`src/rtl/tag_alloc_sched.sv`:
```
// Round-robin front end for a shared AXI tag allocator: arbitrates AR requesters,
// retries the allocator until granted, and queues tag releases into a small free FIFO.
module tag_alloc_sched #(
    parameter int NUM_REQ         = 4,
    parameter int ID_WIDTH        = 4,
    parameter int UID_W           = 6,
    parameter int FREE_DEPTH      = 4,
    parameter int STALL_THRESH    = 16,
    parameter int MAX_OUTSTANDING = 16
) (
    input  logic                                   clk,
    input  logic                                   rst,
    input  logic [NUM_REQ-1:0]                     req_valid,
    input  logic [NUM_REQ*ID_WIDTH-1:0]            req_id,
    output logic [NUM_REQ-1:0]                     req_ready,
    output logic [UID_W-1:0]                       grant_uid,
    output logic                                   alloc_req,
    output logic [ID_WIDTH-1:0]                    alloc_id,
    input  logic                                   alloc_gnt,
    input  logic [UID_W-1:0]                       alloc_uid,
    input  logic                                   rel_valid,
    input  logic [UID_W-1:0]                       rel_uid,
    output logic                                   rel_ready,
    output logic                                   free_req,
    output logic [UID_W-1:0]                       free_uid,
    output logic [$clog2(MAX_OUTSTANDING+1)-1:0]   outstanding,
    output logic                                   alloc_stall
);

    localparam int IDX_W = $clog2(NUM_REQ);
    localparam int PTR_W = $clog2(FREE_DEPTH);
    localparam int OUT_W = $clog2(MAX_OUTSTANDING + 1);
    localparam logic [OUT_W-1:0] OUT_MAX = OUT_W'(MAX_OUTSTANDING);
    localparam logic [7:0]       STALL_T = 8'(STALL_THRESH);

    typedef enum logic {IDLE, ISSUE} state_t;

    state_t               state, state_nxt;
    logic [IDX_W-1:0]     rr_ptr;
    logic [IDX_W-1:0]     win_idx;
    logic [ID_WIDTH-1:0]  win_id;
    logic [7:0]           retry_cnt;

    logic                 pick_valid;
    logic [IDX_W-1:0]     pick_idx;
    logic [IDX_W-1:0]     cand;
    logic                 grant;

    // Descending scan so the candidate closest to rr_ptr is the last one written.
    always_comb begin
        // NOTE: every always_comb output gets a default first so no latch is inferred.
        pick_valid = 1'b0;
        pick_idx   = '0;
        cand       = '0;
        for (int k = NUM_REQ - 1; k >= 0; k--) begin
            cand = rr_ptr + IDX_W'(k);
            if (req_valid[cand]) begin
                pick_valid = 1'b1;
                pick_idx   = cand;
            end
        end
    end

    always_comb begin
        state_nxt = state;
        grant     = 1'b0;
        unique case (state)
            IDLE:  if (pick_valid) state_nxt = ISSUE;
            ISSUE: begin
                if (alloc_gnt) begin
                    grant     = !rst;
                    state_nxt = IDLE;
                end
            end
            default: state_nxt = IDLE;
        endcase
    end

    always_ff @(posedge clk) begin
        // NOTE: sequential state uses non-blocking assignments so all registers update together.
        if (rst) begin
            state     <= IDLE;
            rr_ptr    <= '0;
            win_idx   <= '0;
            win_id    <= '0;
            retry_cnt <= '0;
        end else begin
            state <= state_nxt;
            if (state == IDLE && pick_valid) begin
                win_idx <= pick_idx;
                win_id  <= req_id[pick_idx*ID_WIDTH +: ID_WIDTH];
            end
            if (grant) begin
                rr_ptr <= win_idx + IDX_W'(1);
            end
            if (state == ISSUE && !alloc_gnt) begin
                retry_cnt <= (retry_cnt == 8'hFF) ? retry_cnt : retry_cnt + 8'd1;
            end else begin
                retry_cnt <= '0;
            end
        end
    end

    // Outputs are forced idle while rst is high so an abandoned request never handshakes.
    assign alloc_req   = (state == ISSUE) && !rst;
    assign alloc_id    = alloc_req ? win_id : '0;
    assign req_ready   = grant ? (NUM_REQ'(1) << win_idx) : '0;
    assign grant_uid   = grant ? alloc_uid : '0;
    assign alloc_stall = !rst && (retry_cnt >= STALL_T);

    logic [UID_W-1:0] mem [FREE_DEPTH];
    logic [PTR_W:0]   wr_ptr, rd_ptr;
    logic             empty, full, push;

    assign empty     = (wr_ptr == rd_ptr);
    assign full      = (wr_ptr[PTR_W] != rd_ptr[PTR_W]) &&
                       (wr_ptr[PTR_W-1:0] == rd_ptr[PTR_W-1:0]);
    assign rel_ready = !rst && !full;
    assign push      = rel_valid && rel_ready;
    assign free_req  = !rst && !empty;
    assign free_uid  = free_req ? mem[rd_ptr[PTR_W-1:0]] : '0;

    always_ff @(posedge clk) begin
        if (rst) begin
            wr_ptr <= '0;
            rd_ptr <= '0;
        end else begin
            if (push)     wr_ptr <= wr_ptr + 1'b1;
            if (free_req) rd_ptr <= rd_ptr + 1'b1;
        end
    end

    // NOTE: FIFO storage is not reset; the pointers alone define which entries are valid.
    always_ff @(posedge clk) begin
        if (push) mem[wr_ptr[PTR_W-1:0]] <= rel_uid;
    end

    always_ff @(posedge clk) begin
        if (rst) begin
            outstanding <= '0;
        end else if (grant && !free_req) begin
            if (outstanding != OUT_MAX) outstanding <= outstanding + 1'b1;
        end else if (free_req && !grant) begin
            if (outstanding != '0) outstanding <= outstanding - 1'b1;
        end
    end

endmodule

```
`config.mk`:
```
export PLATFORM = ihp-sg13g2
export DESIGN_NAME = tag_alloc_sched
export DESIGN_NICKNAME = d
export VERILOG_FILES = /design/src/rtl/tag_alloc_sched.sv
export SDC_FILE = /design/constraint.sdc
export NUM_CORES = 1
export LEC_CHECK = 0
export BUFFER_PORTS_ARGS = -buffer_cell sg13g2_buf_2
export CELL_PAD_IN_SITES_DETAIL_PLACEMENT = 1
export CELL_PAD_IN_SITES_GLOBAL_PLACEMENT = 1
export CORE_ASPECT_RATIO = 0.6
export CORE_MARGIN = 17
export CORE_UTILIZATION = 48
export CTS_CLUSTER_DIAMETER = 80
export DETAILED_ROUTE_END_ITERATION = 10
export GPL_TIMING_DRIVEN = 0
export PLACE_DENSITY_LB_ADDON = 0.1
export RECOVER_POWER = 25
export SLEW_MARGIN = 25
export SYNTH_ARGS = -nofsm -noshare
export SYNTH_HDL_FRONTEND = slang
export SYNTH_SLANG_ARGS = --single-unit
```
`constraint.sdc`:
```
create_clock -name clk -period 3.6 [get_ports clk]
set_input_delay 0.54 -clock clk [delete_from_list [all_inputs] [get_ports clk]]
set_output_delay 0.54 -clock clk [all_outputs]
set_load 0.05 [all_outputs]
```
==> impl_metrics.ini, run 1 <==
[status]
status = complete, no violations

[synth]
synth_cells = 296
synth_seq_cells = 54
syn_area_mm2 = 0.00544
yosys.area.top_type_share = 0.486
yosys_warnings = 1
synth_cell_types = 33
synthTopCellsByArea = dfrbpq_1, mux2_1, mux4_1, and2_1, nand3b_1
synth.largest_area_cell = dfrbpq_1
synth.avg_cell_area_um2 = 18.4
yosysSeqAreaShare = 0.486

[layout]
antenna_cells = 0
fin_area_mm2 = 0.00655
fin_nets = 466
area_delta_synth_final_pct = 20.4
layout-drive-gt1-share = 0.172
instances_no_fill = 430

[sta]
skew_ps = 6.63
period_share = 0.621
max_slew.worst_pin.slew_ps = 574
setup_tns_ps = 0
finalMaxSlewViolations = 0
setup_viol = 0
rsz0062_at_grt = false
hold_violations = 0
slew_headroom = 0.771
fin_ws_ps = 1360
period_minus_slack_ps = 2240
fmax_mhz = 447
fanout_violations = 0

[route]
routedWlPerCell_um = 26.3
drt_wl_total_um = 11300
drc_errors = 0
detail-route-antenna-nets = 0
vias = 2415
detail_route.vias_per_cell = 5.62
dr.pass1.iters = 4
dr.first_iter.drc_count = 115

[clocking]
clockBufferDepth = 2
numCtsBuffers = 9
cts.sinks = 54
cts-root-buf = buf_4
postCtsHoldBufs = 0
htreeDepth = 3
cts_resized = 0
path_clk_slew_ps = 50
clkLatencyLatePin_ps = 230
postCtsSetupRepairBufs = 0
tritoncts = done

[die]
dieArea_mm2 = 0.0200
row_count = 21
die_h_um = 116
core-area_mm2 = 0.0109
initial_core_util = 0.501
io_pins = 65
die_w_um = 171
tap_cells = 0

[place]
place_congestion = 0.451
placed_area_mm2 = 0.00645
portBuffers = 63
placed_cells = 419
pre_cts_slack_ps = 1350
dp_hpwl_um = 9260

[global_routing]
grt_max_degree = 9
antenna_found_initial = 0
grtUsageTotal = 0.0777
grt_pass1_wl_um = 17800
grt-ovfl-total = 0
grt_pass1_vias = 2676

[critical_path]
critPathArrivalTime_ps = 1700
path_cells = buf_1 > buf_1 > buf_1 > buf_1 > buf_1 > buf_1 > nor2b_1 > buf_2
crit_path_end_kind = primary output
cp.buffers_inverters = 7
crit_slowest_cell = buf_1
crit_family = buffers and inverters
worstPathRequired_ps = 3060
worstSetupPathType = input port to primary output
cp_common_cell = buf_1
crit_fanout = 8
cp-start-kind = input port
slowest_delay_ps = 190

[flow_run]
max-cap-violations = 0

[pwr]
combPwrFrac = 0.275
design_power_total_uw = 1820
swShare = 0.257
cellLeakagePower_uw = 0.260
p_int_uw = 1350
vdd_ir_drop_max_uv = 3350
seqPwrFrac = 0.602
p_per_area_mw_per_mm2 = 278
clkPwrFrac = 0.123
p_switching_uw = 468

[min_path]
min_path_type = register to register
-- worst register-to-register path, stage delays in order, from the launching register on --
cell and delay (ps):
dfrbpq_1 190, buf_8 90, xor2_1 100, nor4_1 490
a22oi_1 160, buf_4 130, or3_1 150, a21oi_1 60
-- cell type report --
type | instances | area (um2)
fillers | 722 | 4310
flip-flops and latches | 54 | 2650
multi-input cells | 212 | 2550
repair buffers | 70 | 611
tie cells | 54 | 392
clock buffers | 9 | 131
plain buffers | 14 | 125
inverters | 15 | 81.6
clock inverters | 2 | 10.9
-- layout by cell type, fill, tap and decap left out, drive strengths merged, types with 5 or more instances in the layout --
master / n
xnor2: 6
nand2b: 5
tiehi: 54
nand3b: 13
or3: 5
and3: 6
nor2: 20
a21oi: 15
a221oi: 9
and2: 21
nor2b: 8
mux4: 6
inv: 17
dfrbpq: 54
buf: 93
nand2: 12
xor2: 11
nor3: 10
nand3: 11
o21ai: 14
mux2: 26
-- layer usage --
metal   track usage  wire length (um)  up-vias
Metal1            -                 -     1303
Metal5            0                 0        -
Metal4            0                60        0
Metal3        0.133              5280       20
Metal2        0.183              5990     1092
-- power groups by stage --
stage          registers (uW)  clock network (uW)  logic (uW)
5_1_grt                  1110                 251         547
6_report                 1100                 224         501
3_5_place_dp             1110                   0         510
2_1_floorplan            1110                   0         364
3_3_place_gp             1100                   0         487
4_1_cts                  1100                 231         514
-- Yosys cell counts --
library cell / count
dfrbpq_1: 54
mux2_1: 26
and2_1: 21
nor2_1: 20
a21oi_1: 15
inv_1: 15
o21ai_1: 14
nand3b_1: 13
nand2_1: 11
nand3_1: 11
xor2_1: 11
buf_1: 10
a221oi_1: 9
nor2b_1: 8
nor3_1: 7
mux4_1: 6
xnor2_1: 6
nand2b_1: 5
or3_1: 5
and3_1: 4
nand4_1: 4
nor3_2: 3
nor4_1: 3
or2_1: 3
a22oi_1: 2
and3_2: 2
buf_8: 2
a21o_1: 1
buf_2: 1
buf_4: 1
nand2_2: 1
nor4_2: 1
tiehi: 1
-- cell families after synthesis --
kind of cell | synth area share
xor+xnor | 0.0454
buf+inv | 0.0414
flops | 0.486
simple gates | 0.218
mux | 0.129
compound gates | 0.0787
other cells | 0.00133
-- stage by stage --
stage | util | hold slack (ps)
floorplan | - | 278
global placement | 0.589 | 298
detailed placement | 0.594 | 302
CTS | 0.607 | 320
global route | 0.603 | 336
finish | 0.603 | 320
-- path summary, 6_finish.rpt --
kind	slack, ps	cells past startpoint	from	to
worst min register to register	320	1	wr_ptr[2]	wr_ptr[2]
worst min-delay path	320	1	wr_ptr[2]	wr_ptr[2]
worst max register to register	2090	7	wr_ptr[0]	outstanding[1]
worst max-delay path	1360	8	rst	rel_ready
-- sequential cells by signal (all words and copies together), names as in the netlist, named ones only --
name	cells
mem	24
retry_cnt	8
outstanding	5
win_id	4
rd_ptr	3
wr_ptr	3
rr_ptr	2
win_idx	2
state	1
Power figures use the tool's default switching activity.
==> inputs of run 2 (changes only) <==
ABC_AREA = 1   (was unset)
CORE_UTILIZATION = 43   (was 48)
clock period = 2.25 ns   (was 3.6 ns; I/O delays follow)
==> run 2 against run 1 <==
Against the previous run: core utilization decreased by 4.3 points; largest power group unchanged; setup slack got worse by 920 ps; die area is 10% higher; area after synthesis increased by 1.8%; power increased by 66%; register-to-register slack lost 1600 ps; flip-flop and latch count unchanged; sequential power rose by 48%; global-route usage shrank 0.088 points; synthesized cell count increased by 35%.
==> impl_metrics.ini, run 2 <==
[global_routing]
grtUsageTotal = 0.0768
grt_max_degree = 9
grt-ovfl-total = 0
grt_pass1_vias = 3139
grt_pass1_wl_um = 19300
antenna_found_initial = 0

[route]
wl_metal3_um = 5640
vias = 2847
detail-route-antenna-nets = 0
drc_errors = 0
routedWlPerCell_um = 22.1
detail_route.vias_per_cell = 5.27
dr.first_iter.drc_count = 112
route.metal4.wl_um = 109
dr.pass1.iters = 4
metal2_length_um = 6180
drt_wl_total_um = 11900

[sta]
setup_tns_ps = 0
period_minus_slack_ps = 1800
skew_ps = 4.63
rsz0062_at_grt = false
fanout_violations = 0
slew_headroom = 0.910
finalMaxSlewViolations = 0
fmax_mhz = 554
max_slew.worst_pin.slew_ps = 226
hold_violations = 0
setup_viol = 0
period_share = 0.802

[layout]
fin_area_mm2 = 0.00679
mostFrequentLayoutCell = nand2_1
antenna_cells = 0
layout-drive-gt1-share = 0.152
area_delta_synth_final_pct = 22.7
fin_nets = 576
layout.cells.most_common_list = nand2_1, buf_2, dfrbpq_1, tiehi, inv_1
largest_register_ffs = 24

[critical_path]
critPathArrivalTime_ps = 1470
crit_path_end_kind = primary output
reg2reg_from = rr_ptr[0]
cp-start-kind = register
slowest_delay_ps = 270
crit_fanout = 8
reg2reg_depth = 15
r2r_end = win_id[0]
worstSetupPathType = register to primary output
worstPathRequired_ps = 1910
cp_common_cell = buf_1
crit_slowest_cell = dfrbpq_1
path_cells = inv_1 > buf_1 > buf_1 > buf_1 > nand2b_1 > nand3_1 > a21oi_1 > buf_2
reg2reg_slack_ps = 450

[synth]
syn_area_mm2 = 0.00554
synthTopCellsByCount = nand2_1, dfrbpq_1, inv_1, o21ai_1, nor2_1
post-synth-top-count-cell = nand2_1
synth.largest_area_cell = dfrbpq_1
synth.avg_cell_area_um2 = 13.9
yosysSeqAreaShare = 0.478
synth_ff_type = dfrbpq_1
synthTopCellsByArea = dfrbpq_1, nand2_1, o21ai_1, a21oi_1, inv_1
yosys_warnings = 1
synth_cell_types = 27
synth_cells = 399
yosys.area.top_type_share = 0.478
synth_seq_cells = 54

[clocking]
postCtsHoldBufs = 0
htreeDepth = 3
clkLatencyLatePin_ps = 180
clockBufferDepth = 2
cts-root-buf = buf_8
cts_resized = 0
path_clk_slew_ps = 30
numCtsBuffers = 9
cts.sinks = 54
tritoncts = done
postCtsSetupRepairBufs = 0

[pwr]
vdd_ir_drop_max_uv = 4770
swShare = 0.294
clkPwrFrac = 0.176
cellLeakagePower_uw = 0.303
combPwrFrac = 0.284
p_int_uw = 2130
p_per_area_mw_per_mm2 = 445
p_switching_uw = 888
seqPwrFrac = 0.540

[place]
place_congestion = 0.510
dp_hpwl_um = 9870
placed_area_mm2 = 0.00660
portBuffers = 64

[min_path]
min_path_cells = 2
min_from = mem[1][4]
min_path_type = register to register
holdPathEnd = mem[1][4]

[status]
status = complete, no violations

[die]
io_pins = 65
die_h_um = 122
initial_core_util = 0.456
die_w_um = 180
row_count = 22
dieArea_mm2 = 0.0220
tap_cells = 0
core-area_mm2 = 0.0121

[flow_run]
max-cap-violations = 0
## run 2: stage by stage
stage	util	worst slack [ps]	hold slack [ps]	std cells	total power, uW
after global placement	0.536	649	276	516	2460
after floorplan	-	567	266	452	2250
after CTS	0.562	445	290	540	3050
after global routing	0.560	256	307	540	3180
after detailed placement	0.544	455	280	529	2510
final	0.560	446	290	540	3020
## run 2: power groups by stage
stage	logic [uW]	registers [uW]	clock network, uW
CTS	871	1640	541
global route	952	1650	575
detailed placement	866	1650	0
global placement	818	1640	0
finish	858	1630	532
floorplan	568	1680	0
## run 2: how the worst max path moves through the flow
stage	end	slack, ps	start
final	free_uid[1]	450	register
after global routing	win_id[0]	260	rr_ptr[0]
after CTS	free_uid[1]	440	register
after detailed placement	win_id[0]	450	rr_ptr[0]
after global placement	outstanding[4]	650	rst
after floorplan	req_ready[0]	570	rst
## run 2: logic make-up (layout without fill, tap and decap cells)
group,Yosys count,after routing,share of synthesized area
flops,54,54,0.478
compound gates,77,77,0.126
other cells,1,54,0.00131
simple gates,196,196,0.301
buf+inv,62,150,0.0705
xor+xnor,9,9,0.0236
## run 2: critical path: cells and delay by family, from the launching register on
| kind | cells | cell delay [ps] |
|---|---|---|
| compound gates | 1 | 100 |
| buf+inv | 5 | 770 |
| simple gates | 2 | 150 |
| flops | 1 | 270 |
## run 2: final cells by class
class,count,area (um2)
Clock buffer,9,212
Inverter,50,279
Sequential cell,54,2650
Fill cell,913,5340
Tie cell,54,392
Buffer,12,109
Clock inverter,2,10.9
Timing Repair Buffer,77,659
Multi-Input combinational cell,282,2490
## run 2: per-layer routing
metal / up-vias / share of wire / track usage
Metal2: 1274 / 0.52 / 0.183
Metal3: 20 / 0.47 / 0.132
Metal5: - / 0 / 0
Metal4: 0 / 0.0091 / 0
Metal1: 1553 / - / -
